[config.mk]
export PLATFORM = asap7
export DESIGN_NAME = pipe_skid_stage
export DESIGN_NICKNAME = d
export VERILOG_FILES = /design/src/rtl/pipe_skid_stage.sv
export SDC_FILE = /design/constraint.sdc
export NUM_CORES = 1
export LEC_CHECK = 0
export ABC_AREA = 1
export BUFFER_PORTS_ARGS = -buffer_cell BUFx2_ASAP7_75t_R
export CAP_MARGIN = 5
export CORE_MARGIN = 0.75
export CORE_UTILIZATION = 53
export CORNER = TC
export DETAILED_ROUTE_END_ITERATION = 10
export GPL_TIMING_DRIVEN = 0
export PLACE_DENSITY = 0.79
export SLEW_MARGIN = 25
export SYNTH_ARGS = -nofsm -noshare
export SYNTH_HDL_FRONTEND = slang
export SYNTH_SLANG_ARGS = --single-unit
[constraint.sdc]
# times in ps, capacitances in fF
create_clock -name i_clk -period 255 [get_ports i_clk]
set_clock_uncertainty 15 [all_clocks]
set_input_delay 12.75 -clock i_clk [delete_from_list [all_inputs] [get_ports i_clk]]
set_output_delay 12.75 -clock i_clk [all_outputs]
set_load 2 [all_outputs]
[src/rtl/pipe_skid_stage.sv]
`default_nettype none
// ============================================================================
//  Module      : pipe_skid_stage
//  Description : Elastic valid/ready pipeline stage carrying a data and a
//                control payload. Has an optional 2-entry skid slot, a flush
//                that turns the stage into a bubble, and a safe bubble
//                encoding on the control field.
//  Revision    : 1.0 - initial release
// ============================================================================
module pipe_skid_stage #(
    parameter int unsigned          DATA_W      = 32,
    parameter int unsigned          CTRL_W      = 16,
    parameter logic [CTRL_W-1:0]    CTRL_BUBBLE = '0,
    parameter bit                   SKID_EN     = 1'b1
) (
    input  logic                i_clk,
    input  logic                i_rst,
    input  logic                i_flush,
    input  logic                i_valid,
    output logic                o_ready,
    input  logic [DATA_W-1:0]   i_data,
    input  logic [CTRL_W-1:0]   i_ctrl,
    output logic                o_valid,
    input  logic                i_ready,
    output logic [DATA_W-1:0]   o_data,
    output logic [CTRL_W-1:0]   o_ctrl,
    output logic [1:0]          o_count
);

    typedef enum logic [1:0] {
        ST_EMPTY = 2'd0,
        ST_FULL  = 2'd1,
        ST_SKID  = 2'd2
    } state_t;

    localparam logic [DATA_W-1:0] c_DATA_ZERO = '0;

    state_t              r_state_q,     w_state_d;
    logic                r_valid_q,     w_valid_d;
    logic [1:0]          r_count_q,     w_count_d;
    logic [DATA_W-1:0]   r_main_data_q, w_main_data_d;
    logic [CTRL_W-1:0]   r_main_ctrl_q, w_main_ctrl_d;
    logic [DATA_W-1:0]   r_skid_data_q, w_skid_data_d;
    logic [CTRL_W-1:0]   r_skid_ctrl_q, w_skid_ctrl_d;

    logic w_ready;
    logic w_push;
    logic w_pop;

    // With the skid slot, o_ready depends only on flops (plus rst/flush gating),
    // which breaks the combinational ready path back to upstream.
    generate
        if (SKID_EN) begin : g_ready_skid
            assign w_ready = !i_rst && !i_flush && (r_state_q != ST_SKID);
        end else begin : g_ready_single
            assign w_ready = !i_rst && !i_flush && (!r_valid_q || i_ready);
        end
    endgenerate

    assign w_push = i_valid && w_ready;
    assign w_pop  = r_valid_q && i_ready;

    always_comb begin
        w_state_d     = r_state_q;
        w_main_data_d = r_main_data_q;
        w_main_ctrl_d = r_main_ctrl_q;
        w_skid_data_d = r_skid_data_q;
        w_skid_ctrl_d = r_skid_ctrl_q;

        if (i_flush) begin
            w_state_d     = ST_EMPTY;
            w_main_data_d = c_DATA_ZERO;
            w_main_ctrl_d = CTRL_BUBBLE;
            w_skid_data_d = c_DATA_ZERO;
            w_skid_ctrl_d = CTRL_BUBBLE;
        end else begin
            case (r_state_q)
                ST_EMPTY: begin
                    if (w_push) begin
                        w_state_d     = ST_FULL;
                        w_main_data_d = i_data;
                        w_main_ctrl_d = i_ctrl;
                    end
                end
                ST_FULL: begin
                    if (w_push && w_pop) begin
                        w_main_data_d = i_data;
                        w_main_ctrl_d = i_ctrl;
                    end else if (w_push) begin
                        // Only reachable with the skid slot: single-register
                        // mode cannot accept without a simultaneous pop.
                        w_state_d     = ST_SKID;
                        w_skid_data_d = i_data;
                        w_skid_ctrl_d = i_ctrl;
                    end else if (w_pop) begin
                        w_state_d     = ST_EMPTY;
                        w_main_data_d = c_DATA_ZERO;
                        w_main_ctrl_d = CTRL_BUBBLE;
                    end
                end
                ST_SKID: begin
                    if (w_pop) begin
                        w_state_d     = ST_FULL;
                        w_main_data_d = r_skid_data_q;
                        w_main_ctrl_d = r_skid_ctrl_q;
                        w_skid_data_d = c_DATA_ZERO;
                        w_skid_ctrl_d = CTRL_BUBBLE;
                    end
                end
                default: begin
                    w_state_d     = ST_EMPTY;
                    w_main_data_d = c_DATA_ZERO;
                    w_main_ctrl_d = CTRL_BUBBLE;
                    w_skid_data_d = c_DATA_ZERO;
                    w_skid_ctrl_d = CTRL_BUBBLE;
                end
            endcase
        end
    end

    always_comb begin
        w_valid_d = (w_state_d != ST_EMPTY);
        case (w_state_d)
            ST_FULL: w_count_d = 2'd1;
            ST_SKID: w_count_d = 2'd2;
            default: w_count_d = 2'd0;
        endcase
    end

    always_ff @(posedge i_clk) begin
        if (i_rst) begin
            r_state_q     <= ST_EMPTY;
            r_valid_q     <= 1'b0;
            r_count_q     <= 2'd0;
            r_main_data_q <= c_DATA_ZERO;
            r_main_ctrl_q <= CTRL_BUBBLE;
            r_skid_data_q <= c_DATA_ZERO;
            r_skid_ctrl_q <= CTRL_BUBBLE;
        end else begin
            r_state_q     <= w_state_d;
            r_valid_q     <= w_valid_d;
            r_count_q     <= w_count_d;
            r_main_data_q <= w_main_data_d;
            r_main_ctrl_q <= w_main_ctrl_d;
            r_skid_data_q <= w_skid_data_d;
            r_skid_ctrl_q <= w_skid_ctrl_d;
        end
    end

    assign o_ready = w_ready;
    assign o_valid = r_valid_q;
    assign o_data  = r_main_data_q;
    assign o_ctrl  = r_main_ctrl_q;
    assign o_count = r_count_q;

endmodule
`default_nettype wire

[asap7_excerpts/config.mk]
# Excerpt of asap7/config.mk
# The design's config.mk overrides what is set with ?=.
export DONT_USE_CELLS          = *x1p*_ASAP7* *xp*_ASAP7*
export DONT_USE_CELLS          += SDF* ICG*
export PLACE_DENSITY ?= 0.60
export MIN_ROUTING_LAYER       ?= M2
export MIN_CLK_ROUTING_LAYER   ?= M4
export MAX_ROUTING_LAYER       ?= M7
[asap7_excerpts/tech.lef]
# Excerpt of asap7/lef/asap7_tech_1x_201209.lef
LAYER M1
  TYPE ROUTING ;
  DIRECTION VERTICAL ;
  PITCH 0.036 ;
  WIDTH 0.018 ;
END M1
LAYER M2
  TYPE ROUTING ;
  DIRECTION HORIZONTAL ;
  WIDTH 0.018 ;
  PITCH 0.045 0.036 ;
END M2
LAYER M3
  TYPE ROUTING ;
  DIRECTION VERTICAL ;
  PITCH 0.036 ;
  WIDTH 0.018 ;
END M3
LAYER M4
  TYPE ROUTING ;
  DIRECTION HORIZONTAL ;
  PITCH 0.048 ;
  WIDTH 0.024 ;
END M4
LAYER M5
  TYPE ROUTING ;
  DIRECTION VERTICAL ;
  PITCH 0.048 ;
  WIDTH 0.024 ;
END M5
LAYER M6
  TYPE ROUTING ;
  DIRECTION HORIZONTAL ;
  PITCH 0.064 ;
  WIDTH 0.032 ;
END M6
LAYER M7
  TYPE ROUTING ;
  DIRECTION VERTICAL ;
  PITCH 0.064 ;
  WIDTH 0.032 ;
  TYPE ROUTING ;
  DIRECTION VERTICAL ;
END M7
# Excerpt of asap7/lef/asap7sc7p5t_28_R_1x_220121a.lef
SITE asap7sc7p5t
  CLASS CORE ;
  SIZE 0.054 BY 0.270 ;
END asap7sc7p5t
[asap7_excerpts/setRC.tcl]
# Excerpt of asap7/setRC.tcl
# Resistance in kohm and capacitance in fF, per um of wire. Final timing uses extracted values instead.
set_layer_rc -layer M2 -resistance 4.62311E-02 -capacitance 1.84542E-01
set_layer_rc -layer M3 -resistance 3.63251E-02 -capacitance 1.53955E-01
set_layer_rc -layer M4 -resistance 2.03083E-02 -capacitance 1.89434E-01
set_layer_rc -layer M5 -resistance 1.93005E-02 -capacitance 1.71593E-01
set_layer_rc -layer M6 -resistance 1.18619E-02 -capacitance 1.76146E-01
set_layer_rc -layer M7 -resistance 1.25311E-02 -capacitance 1.47030E-01
set_wire_rc -signal -resistance 3.23151E-02 -capacitance 1.73323E-01
set_wire_rc -clock -resistance 5.13971E-02 -capacitance 1.44549E-01
[asap7_excerpts/cells.lib]
/* Excerpt of the cell library that the flow read, with its values unchanged. Cells: for some kinds
   of gate, the type with the most instances after synthesis of the first run. It also covers part
   of the worst setup path after layout of the first run. Some of that path's arcs have their delay
   table, in full. Further tables are examples, with their first few index points only. Units and
   nominal conditions, the same in each file, are given once. Everything else is left out. */
/* asap7/lib/NLDM/asap7sc7p5t_AO_RVT_TT_nldm_211120.lib.gz */
library (asap7sc7p5t_AO_RVT_TT_nldm_211120) {
  delay_model : table_lookup;
  capacitive_load_unit (1,ff);
  leakage_power_unit : "1pW";
  time_unit : "1ps";
  voltage_unit : "1V";
  input_threshold_pct_fall : 50;
  input_threshold_pct_rise : 50;
  nom_temperature : 25;
  nom_voltage : 0.7;
  output_threshold_pct_fall : 50;
  output_threshold_pct_rise : 50;
  slew_lower_threshold_pct_fall : 10;
  slew_lower_threshold_pct_rise : 10;
  slew_upper_threshold_pct_fall : 90;
  slew_upper_threshold_pct_rise : 90;
  operating_conditions (PVT_0P7V_25C) {
    process : 1;
    temperature : 25;
    voltage : 0.7;
  }
  lu_table_template (delay_template_7x7_x1) {
    variable_1 : input_net_transition;
    variable_2 : total_output_net_capacitance;
  }
  cell (AOI21x1_ASAP7_75t_R) {
    area : 0.11664;
    leakage_power () {
      value : 126.959;
    }
    pin (Y) {
      direction : output;
      function : "(!A1 * !B) + (!A2 * !B)";
      timing () {
        related_pin : "A2";
        timing_sense : negative_unate;
        timing_type : combinational;
        cell_rise (delay_template_7x7_x1) {
          index_1 ("5, 10, 20, 40, 80, 160, 320");
          index_2 ("0.36, 0.72, 1.44, 2.88, 5.76, 11.52, 23.04");
          values ( \
            "8.81627, 10.2534, 13.0825, 18.6841, 29.846, 52.1161, 96.6249", \
            "10.205, 11.6247, 14.4887, 20.0967, 31.2791, 53.5571, 98.0454", \
            "12.4691, 14.1163, 17.1697, 22.8172, 33.9947, 56.2696, 100.784", \
            "15.6743, 17.6764, 21.3561, 27.8388, 39.3208, 61.6117, 106.311", \
            "20.0445, 22.7222, 27.3163, 35.4464, 48.9634, 72.4076, 117.14", \
            "26.1347, 29.6034, 35.6474, 46.218, 63.007, 91.2883, 138.723", \
            "35.3782, 39.8761, 47.9934, 61.3944, 83.2175, 118.549, 175.997" \
          );
        }
      }
    }
    pin (A1) {
      direction : input;
      capacitance : 1.11252;
    }
    pin (A2) {
      direction : input;
      capacitance : 0.963289;
    }
    pin (B) {
      direction : input;
      capacitance : 1.13437;
    }
  }
}
/* asap7/lib/NLDM/asap7sc7p5t_INVBUF_RVT_TT_nldm_220122.lib.gz */
library (asap7sc7p5t_INVBUF_RVT_TT_nldm_211120) {
  cell (INVx1_ASAP7_75t_R) {
    area : 0.04374;
    leakage_power () {
      value : 51.1588;
    }
    pin (Y) {
      direction : output;
      function : "!A";
    }
    pin (A) {
      direction : input;
      capacitance : 0.619928;
    }
  }
}
/* asap7/lib/NLDM/asap7sc7p5t_OA_RVT_TT_nldm_211120.lib.gz */
library (asap7sc7p5t_OA_RVT_TT_nldm_211120) {
  cell (OAI21x1_ASAP7_75t_R) {
    area : 0.11664;
    leakage_power () {
      value : 140.085;
    }
    pin (Y) {
      direction : output;
      function : "(!A1 * !A2) + (!B)";
    }
    pin (A1) {
      direction : input;
      capacitance : 1.1124;
    }
    pin (A2) {
      direction : input;
      capacitance : 0.952497;
    }
    pin (B) {
      direction : input;
      capacitance : 1.25069;
    }
  }
}
/* asap7/lib/NLDM/asap7sc7p5t_SEQ_RVT_TT_nldm_220123.lib */
library (asap7sc7p5t_SEQ_RVT_TT_nldm_220123) {
  power_lut_template (passive_power_template_7x1) {
    variable_1 : input_transition_time;
  }
  cell (DFFHQNx1_ASAP7_75t_R) {
    area : 0.2916;
    leakage_power () {
      value : 229.737;
    }
    pin (QN) {
      direction : output;
      function : "IQN";
    }
    pin (CLK) {
      direction : input;
      capacitance : 0.474736;
      internal_power () {
        when : "(!D * !QN)";
        fall_power (passive_power_template_7x1) {
          index_1 ("5, 10, 20");
          values ( \
            "0.573837, 0.570405, 0.564506" \
          );
        }
      }
    }
    pin (D) {
      direction : input;
      capacitance : 0.558822;
    }
    ff (IQN,IQNN) {
      clocked_on : "CLK";
      next_state : "!D";
    }
  }
}
/* asap7/lib/NLDM/asap7sc7p5t_SIMPLE_RVT_TT_nldm_211120.lib.gz */
library (asap7sc7p5t_SIMPLE_RVT_TT_nldm_211120) {
  lu_table_template (delay_template_7x7_x1) {
    variable_1 : input_net_transition;
    variable_2 : total_output_net_capacitance;
  }
  cell (AND2x2_ASAP7_75t_R) {
    area : 0.08748;
    leakage_power () {
      value : 149.786;
    }
    pin (Y) {
      direction : output;
      function : "(A * B)";
    }
    pin (A) {
      direction : input;
      capacitance : 0.483326;
    }
    pin (B) {
      direction : input;
      capacitance : 0.526322;
    }
  }
  cell (NAND2x1_ASAP7_75t_R) {
    area : 0.08748;
    pin (Y) {
      direction : output;
      function : "(!A) + (!B)";
      timing () {
        related_pin : "B";
        timing_sense : negative_unate;
        timing_type : combinational;
        cell_fall (delay_template_7x7_x1) {
          index_1 ("5, 10, 20, 40, 80, 160, 320");
          index_2 ("0.72, 1.44, 2.88, 5.76, 11.52, 23.04, 46.08");
          values ( \
            "6.5223, 8.65977, 12.8212, 21.0656, 37.5115, 70.413, 136.198", \
            "8.14373, 10.2745, 14.4145, 22.6994, 39.1016, 72.107, 137.834", \
            "10.2158, 13.1088, 17.7457, 25.9856, 42.3784, 75.3163, 141.036", \
            "12.9037, 16.8992, 23.1671, 32.7547, 49.335, 82.1571, 147.899", \
            "15.9811, 21.3879, 30.0204, 43.0511, 62.8081, 95.4389, 161.352", \
            "19.2702, 26.6206, 38.4652, 56.308, 82.4591, 122.475, 188.335", \
            "21.6028, 31.7518, 47.6553, 72.2157, 108.6, 161.703, 241.635" \
          );
        }
      }
    }
    pin (A) {
      direction : input;
      capacitance : 0.990183;
    }
    pin (B) {
      direction : input;
      capacitance : 0.990331;
    }
  }
  cell (NOR2x2_ASAP7_75t_R) {
    area : 0.1458;
    pin (Y) {
      direction : output;
      function : "(!A * !B)";
      timing () {
        related_pin : "B";
        timing_sense : negative_unate;
        timing_type : combinational;
        cell_fall (delay_template_7x7_x1) {
          index_1 ("5, 10, 20, 40, 80, 160, 320");
          index_2 ("1.44, 2.88, 5.76, 11.52, 23.04, 46.08, 92.16");
          values ( \
            "7.57852, 10.0167, 14.8267, 24.2517, 43.0262, 80.4816, 155.398", \
            "9.17407, 11.6296, 16.5004, 25.9813, 44.7766, 82.1907, 157.094", \
            "11.8038, 14.945, 20.0166, 29.4381, 48.2054, 85.619, 160.568", \
            "15.4181, 19.7415, 26.3428, 36.6075, 55.2911, 92.6431, 167.442", \
            "20.3562, 26.1443, 35.2838, 48.8873, 69.9344, 107.437, 181.927", \
            "27.1927, 35.0518, 47.4939, 66.1956, 94.2054, 136.107, 210.979", \
            "36.7279, 47.3142, 63.9741, 89.743, 127.333, 184.934, 269.099" \
          );
        }
      }
    }
    pin (A) {
      direction : input;
      capacitance : 1.93079;
    }
    pin (B) {
      direction : input;
      capacitance : 2.05083;
    }
  }
}
### Yosys cells after proc, flatten, opt, wreduce, memory -nomap -nowiden

Index checks and enable logic that the tools add are counted.

| operators by class | value |
|---|---|
| bitwise gates (word level) | 1 |
| reduce and logical (&&, ||, !) cells | 12 |
| muxes and demuxes | 24 |
| equal/unequal tests | 11 |

Operators by type and width:

| cell | count |
|---|---|
| 2-to-1 mux 32 bit | 6 |
| case mux 32 bit (3 select lines) | 2 |
| 2-to-1 mux 16 bit | 6 |
| case mux 16 bit (3 select lines) | 2 |
| 2-to-1 mux 2 bit | 6 |
| inequality test 2 bit, second input constant | 5 |
| AND reduction 4 bit | 2 |
| inequality test 3 bit, second input constant | 2 |
| case mux 2 bit (3 select lines) | 1 |
| logical AND 1 bit | 5 |
| equality test 2 x 1 -> 1 bit, second input constant | 2 |
| equality test 2 bit, second input constant | 2 |
| case mux 2 bit (2 select lines) | 1 |
| zero test 1 bit | 2 |
| zero test 2 bit | 1 |
| nonzero test 2 bit | 1 |
| OR reduction 2 bit | 1 |
| NOT 1 bit | 1 |

| storage, ports and cells | value |
|---|---|
| output and inout port bits | 52 |
| input port bits | 53 |
| word-level logic and storage cells | 55 |
| register bits after elaboration | 101 |

### Longest topological paths before layout

Gate-level depths: netlist of the first run.

| depth | value |
|---|---|
| word-level depth | 10 |
| gate-level depth with buffers | 9 |
| depth with buffers taken out | 7 |

### Worst setup path after synthesis of the first run

OpenSTA, ideal clock, no wires.

| timing | value |
|---|---|
| path type | reg-to-reg |
| from | register r_state_q[0] |
| to | register r_skid_data_q[28] |
| slack | -40.0 ps |
| cell stages (with the launch flop) | 8 |
| data arrival time | 258.6 ps |
| path buffers | 2 |
| library setup time | 21.4 ps |
| cell sequence | DFFHQNx1 -> INVx1 -> NAND2x1 -> OAI21x1 -> BUFx2 -> BUFx3 -> AO21x1 -> AOI21x1 |

| on the way | value |
|---|---|
| word-level cells in the longest chain between the ends | 6 |
| elaborated cells on any way between the ends | 13 |
| those cells by class | eq/ne: 6; mux: 1; bitwise: 1; reduce/logical: 5 |

Ends and longest elaborated chain:

| item | RTL line | RTL |
|---|---|---|
| from (decl) | 38 | `state_t r_state_q, w_state_d;` |
| from (signal assigned) | 140 | `r_state_q <= w_state_d;` |
| inequality test 2 bit | 54 | `assign w_ready = !i_rst && !i_flush && (r_state_q != ST_SKID);` |
| logical AND 1 bit | 54 |  |
| logical AND 1 bit | 60 | `assign w_push = i_valid && w_ready;` |
| logical AND 1 bit | 86 | `if (w_push && w_pop) begin` |
| inequality test 2 bit (no source line) | n/a |  |
| AND reduction 4 bit (no source line) | n/a |  |
| to (signal assigned) | 137 | `r_skid_data_q <= c_DATA_ZERO;` |
| to (signal assigned) | 145 | `r_skid_data_q <= w_skid_data_d;` |
| to (decl) | 43 | `logic [DATA_W-1:0] r_skid_data_q, w_skid_data_d;` |

Several ways; a longest one is shown, not always the timed one.
A chain may end at the register's enable or synchronous reset.

### Worst setup path in the final report of the first run

| timing | value |
|---|---|
| from | register r_state_q[0] |
| to | register r_main_ctrl_q[14] (netlist: o_ctrl[14]) |

| on the way | value |
|---|---|
| word-level cells in the longest chain between the ends | 6 |
| elaborated cells on any way between the ends | 14 |
| those cells by class | eq/ne: 7; mux: 2; reduce/logical: 5 |

Ends and longest elaborated chain:

| item | RTL line | RTL |
|---|---|---|
| inequality test 2 bit | 54 |  |
| logical AND 1 bit | 54 |  |
| logical AND 1 bit | 60 |  |
| logical AND 1 bit | 86 |  |
| inequality test 3 bit (no source line) or 2-to-1 mux 16 bit (tied branches) | n/a |  |
| AND reduction 4 bit (no source line) or case mux 16 bit (3 select lines) (tied branches) | n/a |  |
| to (signal assigned) | 144 | `r_main_ctrl_q <= w_main_ctrl_d;` |
| to (decl) | 42 | `logic [CTRL_W-1:0] r_main_ctrl_q, w_main_ctrl_d;` |

Several ways; a longest one is shown, not always the timed one.

### Use of the excerpt's cells after synthesis of the first run

Instances and area:

| library cell | count | area of all instances (um^2) |
|---|---|---|
| AND2x2 | 105 | 9.185 |
| DFFHQNx1 | 101 | 29.452 |
| AOI21x1 | 88 | 10.264 |
| OAI21x1 | 62 | 7.232 |
| INVx1 | 57 | 2.493 |
| NAND2x1 | 56 | 4.899 |
| NOR2x2 | 1 | 0.146 |
| other types (11) | 264 | 25.384 |
| all cells | 734 | 89.055 |

### Worst setup path after layout of the first run, arc by arc

With extracted wires. A load is pins plus wire; the timer also models wire resistance, so a delay can differ from the table's value at that load.

| start of the path | value |
|---|---|
| path type | reg-to-reg |
| launch clock arrival | 66.7 ps |

Arc by arc:

| library cell | arc | transitions | wire delay to the input (ps) | input transition (ps) | load capacitance (fF) | cell delay (ps) |
|---|---|---|---|---|---|---|
| DFFHQNx2 | CLK to QN | rise to fall | 0.0 | 28.8 | 3.46 | 72.3 |
| BUFx6f | A to Y | fall to fall | 0.2 | 32.9 | 6.06 | 27.1 |
| NAND2x2 | B to Y | fall to rise | 1.1 | 13.4 | 2.38 | 13.4 |
| NAND2x1 | B to Y | rise to fall | 0.2 | 17.2 | 1.10 | 11.0 |
| NOR2x1 | B to Y | fall to rise | 0.1 | 14.5 | 2.80 | 19.4 |
| NOR2x2 | B to Y | rise to fall | 0.2 | 29.6 | 5.65 | 22.2 |
| BUFx6f | A to Y | fall to fall | 1.2 | 30.5 | 7.01 | 27.2 |
| BUFx6f | A to Y | fall to fall | 0.9 | 14.0 | 6.91 | 21.4 |
| AND2x2 | B to Y | fall to fall | 1.9 | 14.6 | 1.17 | 21.8 |
| AOI21x1 | A2 to Y | fall to rise | 0.1 | 9.0 | 0.61 | 10.9 |

| end of the path | value |
|---|---|
| data arrival time | 319.4 ps |
| data required time | 293.4 ps |
| slack | -26.0 ps |

==> out/results.ini, run 1 <==
[synthesis]
syn_area_um2 = 89.06
synth_top_flop_cell = DFFHQNx1
postSynthAreaPerCell_um2 = 0.1213
synth_commonest_cells = 105 x AND2x2, 101 x DFFHQNx1, 88 x AOI21x1, 62 x OAI21x1, 57 x INVx1
synth_area_leaders = DFFHQNx1 33%, AOI21x1 12%, AND2x2 10%
yosys_register_bits = 101
synth_top_cell_by_area = DFFHQNx1
postSynthCellCount = 734
synth.distinct_cells = 18
synthArstFlopShare_pct = 0
synth.most_common_cell = AND2x2
synth.top_cell.area_share_pct = 33.07
ys_seq_area_share_pct = 33.07
synthesis.nets = 787
ys_warn_count = 1

[clock_network]
max-clock-path-buffers = 2
cts_sinks = 101
htreeDepth = 3
clk_pin_slew_ps = 29
clkLatencyLatePin_ps = 67
numCtsBuffers = 9
root_buffer = BUFx4
tritoncts = done

[grt]
grt.m2_usage_pct = 27.23
use_m3_pct = 27.77
grt_max_degree = 15
grt_use_m4_pct = 3.314
first_global_vias = 7164
grt-busiest-layer = M3
grt_pass1_wl_um = 3411
grt_overflow = 0
track_usage_pct = 12.66

[sta]
finalSetupViolCount = 100
maxSlewViolCount = 0
min_period_over_period_pct = 110.2
rsz0062_at_grt = yes
hold_viol = 0
finalCriticalPeriod_ps = 281.0
fmax_ghz = 3.558
worstMarginPinSlew_ps = 119.6
slew_headroom_pct = 62.62
setup_ws_ps = -26.02

[power]
peakVddDrop_mv = 2.962
power_density_mw_per_mm2 = 8210
leakagePower_nw = 120.7
power_mw = 0.9912

[critical_path]
critPathRequiredTime_ps = 293
critical_path_arrival_ps = 319
start_kind = register
startpoint = r_state_q[0]
cp-end-kind = register
worstReg2RegStart = r_state_q[0]
crit_type = register to register
worst_path_largest_cell_delay_ps = 72
slowest_stage = DFFHQNx2
cp_max_fo = 10
worstPathCellList = BUFx6f -> NAND2x2 -> NAND2x1 -> NOR2x1 -> NOR2x2 -> BUFx6f -> BUFx6f -> AND2x2 -> AOI21x1
path_common_cell = BUFx6f

[floorplanning]
ios = 105
core_region_area_um2 = 163.8
die_x_um = 14.46
initial_core_util_pct = 54.38
row_count = 47
die_height_um = 14.46
die-area_um2 = 209.1

[drt]
vias = 7486
first_pass_iters = 4
wire_per_inst_um = 2.037
drtIter0Drc = 115
wl_um = 2224
final_antenna_net_count = 0
drc = 0
viasPerCell = 6.855

[layout]
layout.nets = 1048
drive_above_1_share_pct = 47.29
fill_cells = 756
area_delta_synth_final_pct = 35.58
antenna_cells = 0

[placed_design]
dp_slack_ps = -35.42
hpwl_um = 1442
gp_congestion = 0.5577
portBuffers = 103

[min_path]
hp-class = input port to register
min_from = i_data[24]

[flow_run]
drv_cap = 0

[run_status]
violations = setup timing
outcome = complete, but fails checks

## layout make-up
class	instances	area [µm²]	area share, %
Timing Repair Buffer	250	20.60	17.06
Sequential cell	101	29.47	24.41
Inverter	58	2.624	2.174
Clock inverter	1	0.07290	0.06038
Buffer	69	8.763	7.258
Multi-Input combinational cell	506	55.08	45.62
Tap cell	94	2.741	2.270
Clock buffer	13	1.385	1.147
## cells by family after synthesis
kind of cell	count (synthesis)	share of synthesized area, %
flip-flops	101	33.07
AND/OR/NAND/NOR	316	34.38
AO/OA/AOI/OAI	190	23.74
buffers and inverters	127	8.808
## metrics by stage
step	util (%)	setup TNS [ps]	instance area, µm²	cells	hold WS [ps]
2_1_floorplan	-	-792.2	91.27	734	17.16
5_1_grt	73.72	-2735	120.7	1092	0.07722
3_5_place_dp	61.99	-2996	101.5	931	18.91
3_3_place_gp	61.99	-2598	101.5	931	18.29
4_1_cts	72.20	-1342	118.2	1080	0.1370
6_report	73.72	-2125	120.7	1092	2.366
## layout by cell type, fill, tap and decap left out
cell and instances:
NAND2x1 41, NAND2x2 15, NOR2x1 18, BUFx2 239
INVx4 1, AND3x1 48, BUFx6f 32, BUFx3 30
AOI211x1 1, INVx1 54, INVx2 3, AND2x4 14
NOR2x2 2, BUFx4 10, BUFx12f 17, AO21x1 38
OR3x1 47, BUFx4f 3, INVx3 1, DFFHQNx2 1
AND2x2 91, AOI21x1 88, DFFHQNx1 100, NAND3x1 28
OAI21x1 62, BUFx10 1, OAI22x1 1, NAND3x2 12
## flip-flops by register name (all words and copies together), names as in the netlist
register,count
o_ctrl,16
o_data,32
o_valid,1
o_count,2
r_skid_data_q,32
r_skid_ctrl_q,16
r_state_q,2
## routing by layer
layer | wire, µm | vias up
M7 | 0 | -
M1 | - | 2913
M6 | 0 | 0
M5 | 60 | 0
M4 | 234 | 86
M3 | 1170 | 483
M2 | 757 | 4004
## where the power goes
part           leakage, nW  switching (mW)  internal [mW]  total, mW
sequential            22.2         0.00273          0.478      0.481
clock                 1.73           0.154         0.0969      0.251
combinational         96.8           0.131          0.129      0.259
total                  121           0.287          0.704      0.991
## what timing repair did
item	in CTS	in global routing
pin swaps	15	9
hold buffers	106	3
resized for setup	93	34
endpoints found under the setup margin	102	102
gates cloned	9	5
hold endpoints to repair	101	3
setup buffers	20	6
## path summary, 6_finish.rpt
| check | cells after the start | endpoint | slack [ps] |
|---|---|---|---|
| worst max-delay path | 9 | o_ctrl[14] | -26 |
| worst min-delay path | 6 | r_skid_data_q[24] | 2 |
| worst max register to register | 9 | o_ctrl[14] | -26 |
| worst min register to register | 2 | r_skid_data_q[10] | 51 |
## worst max-delay path: cells and delay by family (launching register included)
kind | cells | cell delay, ps
buf+inv | 3 | 76
compound gates | 1 | 11
flops | 1 | 72
simple gates | 5 | 88
Note: power is estimated with default switching activity, not from simulation.
==> inputs of run 2 (changes only) <==
--- a/config.mk
+++ b/config.mk
@@ -8,13 +8,14 @@
 export ABC_AREA = 1
 export BUFFER_PORTS_ARGS = -buffer_cell BUFx2_ASAP7_75t_R
 export CAP_MARGIN = 5
+export CELL_PAD_IN_SITES_DETAIL_PLACEMENT = 0
+export CELL_PAD_IN_SITES_GLOBAL_PLACEMENT = 1
 export CORE_MARGIN = 0.75
-export CORE_UTILIZATION = 53
+export CORE_UTILIZATION = 49
 export CORNER = TC
 export DETAILED_ROUTE_END_ITERATION = 10
 export GPL_TIMING_DRIVEN = 0
-export PLACE_DENSITY = 0.79
-export SLEW_MARGIN = 25
+export PLACE_DENSITY_LB_ADDON = 0.1
 export SYNTH_ARGS = -nofsm -noshare
 export SYNTH_HDL_FRONTEND = slang
 export SYNTH_SLANG_ARGS = --single-unit
==> constraint.sdc (replaced) <==
# times in ps, capacitances in fF
create_clock -name i_clk -period 340 [get_ports i_clk]
set_clock_uncertainty 15 [all_clocks]
set_input_delay 17 -clock i_clk [delete_from_list [all_inputs] [get_ports i_clk]]
set_output_delay 17 -clock i_clk [all_outputs]
set_load 2 [all_outputs]
==> out/results.ini, run 2 (synthesized netlist as in run 1, its figures left out) <==
[critical_path]
start_kind = register
worst_path_largest_cell_delay_ps = 69  ; -3 ps
cp_max_fo = 10  ; unchanged
cp-end-kind = register
path_common_cell = NAND2x1
crit_type = register to register
slowest_stage = DFFHQNx1
worstPathCellList = INVx1 -> NAND2x1 -> NAND2x1 -> OAI21x1 -> BUFx3 -> BUFx2 -> NAND3x1 -> AOI21x1
critical_path_arrival_ps = 354  ; +34 ps
critPathRequiredTime_ps = 379  ; +85 ps

[sta]
worstMarginPinSlew_ps = 118.6  ; -1.043 ps
slew_headroom_pct = 62.95  ; +0.33 points
min_period_over_period_pct = 92.59  ; -18 points
finalCriticalPeriod_ps = 314.8  ; +33.77 ps
fmax_ghz = 3.177  ; -11%
final.setup.tns_ps = 0  ; +2125 ps
finalSetupViolCount = 0  ; -100%
maxSlewViolCount = 0  ; unchanged
hold_viol = 0  ; unchanged
rsz0062_at_grt = no

[drt]
dr_wl_m4_um = 138  ; -41%
wl_um = 1997  ; -10%
vias = 6960  ; -7.0%
final_antenna_net_count = 0  ; unchanged
top_layer = M5
wl_m3_um = 988  ; -16%
viasPerCell = 6.610  ; -3.6%
wire_per_inst_um = 1.896  ; -6.9%
drtIter0Drc = 81  ; -30%
first_pass_iters = 3  ; -1
wl_m2_um = 819  ; +8.2%
drc = 0  ; unchanged

[placed_design]
hpwl_um = 1472  ; +2.1%
placed_cells = 935  ; +0.43%
gp_congestion = 0.5619  ; +0.75%
portBuffers = 103  ; unchanged
placed_area_um2 = 99.42  ; -2.1%

[grt]
grt_pass1_wl_um = 3199  ; -6.2%
first_global_vias = 6892  ; -3.8%
track_usage_pct = 10.95  ; -1.7 points
grt_overflow = 0  ; unchanged
grt_max_degree = 15  ; unchanged

[power]
power_density_mw_per_mm2 = 6573  ; -20%
power_switching_mw = 0.2042  ; -29%
peakVddDrop_mv = 2.125  ; -28%
p_clk_share_pct = 27.9  ; +2.6 points
p_comb_share_pct = 21.6  ; -4.6 points
p_seq_share_pct = 50.6  ; +2.1 points
leakagePower_nw = 95.24  ; -21%
p_int_mw = 0.5093  ; -28%
swShare_pct = 28.61  ; -0.37 points

[min_path]
hp-class = input port to register

[clock_network]
clkLatencyLatePin_ps = 66  ; about the same
postCtsSetupBuffers = 0  ; -100%
clk_pin_slew_ps = 27  ; -2 ps
root_buffer = BUFx4
max-clock-path-buffers = 2  ; unchanged
cts_sinks = 101  ; unchanged
tritoncts = done
numCtsBuffers = 9  ; unchanged
htreeDepth = 3  ; unchanged

[layout]
final_cell_mix = 260 x BUFx2, 105 x AND2x2, 101 x DFFHQNx1
layout.nets = 1004  ; -4.2%
layout_commonest_cell = BUFx2
area_delta_synth_final_pct = 21.91
drive_above_1_share_pct = 41.68  ; -5.6 points
final_area_um2 = 108.6  ; -10%
finish.utilization_pct = 61.03  ; -13 points
fill_cells = 1069  ; +41%
instances_no_fill = 1053  ; -3.6%
antenna_cells = 0  ; unchanged

[flow_run]
drv_cap = 0  ; unchanged

[floorplanning]
ios = 105  ; unchanged
row_count = 49  ; +4.3%
die_height_um = 14.98  ; +3.6%
core_region_area_um2 = 177.9  ; +8.6%
die-area_um2 = 224.4  ; +7.3%
die_x_um = 14.98  ; +3.6%
initial_core_util_pct = 50.06  ; -4.3 points

[run_status]
outcome = finished clean

[run 2: worst paths after layout]
check | slack (ps) | depth (start not counted) | to | from
worst max-delay path | 25 | 8 | r_skid_ctrl_q[11] | r_state_q[1]
worst min-delay path | 5 | 5 | o_ctrl[4] | i_valid
worst max register to register | 25 | 8 | r_skid_ctrl_q[11] | r_state_q[1]
worst min register to register | 50 | 2 | r_skid_data_q[14] | r_skid_data_q[14]
[run 2: repair_timing]
action                                  4_1_cts  5_1_grt
endpoints found under the hold margin       101        0
hold buffers                                103        0
endpoints found under the setup margin        0        1
resized for setup                             0        1
[run 2: layer usage]
layer | vias to the layer above | global-route usage [%]
M3 | 299 | 22.76
M2 | 3758 | 24.77
M7 | - | 0
M4 | 65 | 2.684
M6 | 0 | 0
M1 | 2838 | -
M5 | 0 | 2.855
[run 2: area by class of cell]
| class | instances | area [µm²] | share of cell area (%) |
|---|---|---|---|
| multi-input cells | 506 | 51.76 | 47.68 |
| flip-flops and latches | 101 | 29.45 | 27.13 |
| well taps | 98 | 2.858 | 2.632 |
| plain buffers | 69 | 5.293 | 4.875 |
| repair buffers | 206 | 15.02 | 13.83 |
| inverters | 58 | 2.566 | 2.364 |
| clock buffers | 15 | 1.618 | 1.491 |
[run 2: per-stage QoR]
step	power (mW)	hold slack, ps	setup WS [ps]
2_1_floorplan	0.4785	21.41	44.96
3_3_place_gp	0.5097	22.77	17.07
3_5_place_dp	0.5108	23.90	12.93
4_1_cts	0.7147	1.123	11.23
5_1_grt	0.7314	2.749	12.96
6_report	0.7136	4.567	25.21
[run 2: worst max-delay path, delay by kind of cell, from the launching register on]
kind                   cells  cell delay [ps]
flip-flops                 1               69
buffers and inverters      3              108
AO/OA/AOI/OAI              2               40
AND/OR/NAND/NOR            3               66
[run 2: power groups by stage]
stage               Combinational, mW  Clock [mW]  Sequential [mW]
floorplan                       0.102           0            0.376
global placement                0.133           0            0.376
detailed placement              0.134           0            0.376
CTS                             0.154       0.200            0.361
global route                    0.161       0.210            0.361
finish                          0.154       0.199            0.361
==> inputs of run 3 (changes only) <==
--- a/config.mk
+++ b/config.mk
@@ -10,6 +10,7 @@
 export CAP_MARGIN = 5
 export CELL_PAD_IN_SITES_DETAIL_PLACEMENT = 0
 export CELL_PAD_IN_SITES_GLOBAL_PLACEMENT = 1
+export CORE_ASPECT_RATIO = 2
 export CORE_MARGIN = 0.75
 export CORE_UTILIZATION = 49
 export CORNER = TC
==> out/results.ini, run 3 (synthesized netlist as in run 1, its figures left out) <==
[run_status]
outcome = finished clean

[grt]
track_usage_pct = 11.25  ; +0.30 points
grt_overflow = 0  ; unchanged
grt_max_degree = 17  ; +2
grt_pass1_wl_um = 3268  ; +2.2%
first_global_vias = 6942  ; +0.73%

[drt]
dr_wl_m4_um = 90  ; -35%
wire_per_inst_um = 1.899  ; +0.12%
drtIter0Drc = 91  ; +12%
drc = 0  ; unchanged
first_pass_iters = 4  ; +1
vias = 6974  ; +0.20%
wl_m2_um = 687  ; -16%
wl_m3_um = 1241  ; +26%
final_antenna_net_count = 0  ; unchanged
viasPerCell = 6.357  ; -3.8%
wl_um = 2083  ; +4.3%

[power]
power_density_mw_per_mm2 = 7255  ; +10%
leakagePower_nw = 97.42  ; +2.3%
peakVddDrop_mv = 3.639  ; +71%

[layout]
area_delta_synth_final_pct = 24.72
layout.nets = 1005  ; +0.10%
antenna_cells = 0  ; unchanged
layout_commonest_cell = BUFx2
finish.utilization_pct = 61.83  ; +0.81 points
final_cell_mix = 259 x BUFx2, 105 x AND2x2, 101 x DFFHQNx1
drive_above_1_share_pct = 41.80  ; +0.12 points
fill_cells = 1102  ; +3.1%
multi_input_area_um2 = 51.76  ; unchanged
ff_latch_area_um2 = 29.45  ; unchanged

[critical_path]
worstReg2RegStart = r_state_q[1]
cp-end-kind = register
critical_path_arrival_ps = 361  ; +7 ps
r2r_slack_ps = 18  ; -7 ps
timing.rr.end = r_skid_data_q[9]
rr_worst_depth = 8  ; unchanged
cp_max_fo = 10  ; unchanged
critPathRequiredTime_ps = 379  ; about the same
crit_type = register to register
endpoint = r_skid_data_q[9]
start_kind = register
startpoint = r_state_q[1]

[sta]
finalSetupViolCount = 0  ; unchanged
fmax_ghz = 3.103  ; -2.3%
maxSlewViolCount = 0  ; unchanged
final.setup.tns_ps = 0  ; unchanged
worstMarginPinSlew_ps = 119.6  ; +1.063 ps
rsz0062_at_grt = no
hold_viol = 0  ; unchanged
min_period_over_period_pct = 94.77  ; +2.2 points
fin_hold_ws_ps = 3.437  ; -1.130 ps
finalCriticalPeriod_ps = 322.2  ; +7.432 ps
slew_headroom_pct = 62.62  ; -0.33 points

[placed_design]
gp_congestion = 0.5731  ; +2.0%
hpwl_um = 1583  ; +7.5%
portBuffers = 103  ; unchanged

[clock_network]
postCtsSetupBuffers = 0  ; unchanged
htreeDepth = 3  ; unchanged
clkLatencyLatePin_ps = 70  ; +4 ps
root_buffer = BUFx4
clk_pin_slew_ps = 33  ; +6 ps
cts_sinks = 101  ; unchanged
tritoncts = done
numCtsBuffers = 9  ; unchanged
max-clock-path-buffers = 2  ; unchanged

[floorplanning]
core_region_area_um2 = 179.6  ; +0.98%
die_x_um = 11.03  ; -26%
row_count = 70  ; +43%
ios = 105  ; unchanged
initial_core_util_pct = 49.58  ; -0.48 points
die-area_um2 = 226.9  ; +1.1%
die_height_um = 20.56  ; +37%

[flow_run]
drv_cap = 0  ; unchanged

[min_path]
hp-class = input port to register
whs_path_depth = 6  ; +1
min_from = i_data[17]

==> run 3: layout make-up <==
cell class                 count  share of cell area, %
multi-input combinational    506                  46.60
clock buffer                  15                  2.481
buffer                        69                  4.765
tap                          140                  3.676
timing repair buffer         207                  13.59
inverter                      58                  2.310
sequential                   101                  26.52
clock inverter                 1                0.06563
==> run 3: critical path, cell delays in order, from the launching register on <==
cell,delay [ps]
DFFHQNx1,70
INVx1,21
NAND2x1,28
NAND2x1,21
OAI21x1,26
BUFx3,35
BUFx2,53
NAND3x1,20
AOI21x1,14
==> run 3: per-stage QoR <==
step,cell area (µm²),total power [mW],std cells,setup WS (ps)
6_report,111.1,0.8058,1097,17.78
5_1_grt,111.1,0.8233,1097,6.189
4_1_cts,111.1,0.8081,1097,5.489
3_5_place_dp,100.6,0.5113,977,9.463
3_3_place_gp,100.6,0.5104,977,9.224
2_1_floorplan,89.05,0.4785,734,44.96
==> run 3: worst min path at each step <==
stage | slack, ps | to
2_1_floorplan | 21 | o_valid
3_3_place_gp | 25 | o_valid
3_5_place_dp | 26 | o_valid
4_1_cts | 2 | r_skid_ctrl_q[13]
5_1_grt | 3 | o_data[16]
6_report | 3 | o_data[17]
==> run 3: what timing repair did <==
action / CTS / global route
endpoints found under the hold margin: 101 / 0
hold buffers: 104 / 0
gates resized for setup: 0 / 1
setup endpoints to repair: 0 / 23
==> run 3: routing by layer <==
layer / global-route usage, % / vias up / part of all wire [%]
M1: - / 2841 / -
M2: 19.73 / 3771 / 33
M3: 28.48 / 282 / 60
M4: 1.752 / 80 / 4.3
M5: 3.239 / 0 / 3.0
M6: 0 / 0 / 0
M7: 0 / - / 0
==> run 3: power breakdown <==
group / switching, mW / total, mW / internal [mW]
logic: 0.0858 / 0.155 / 0.0688
registers: 0.00207 / 0.361 / 0.359
clock network: 0.124 / 0.290 / 0.166
total: 0.212 / 0.806 / 0.594
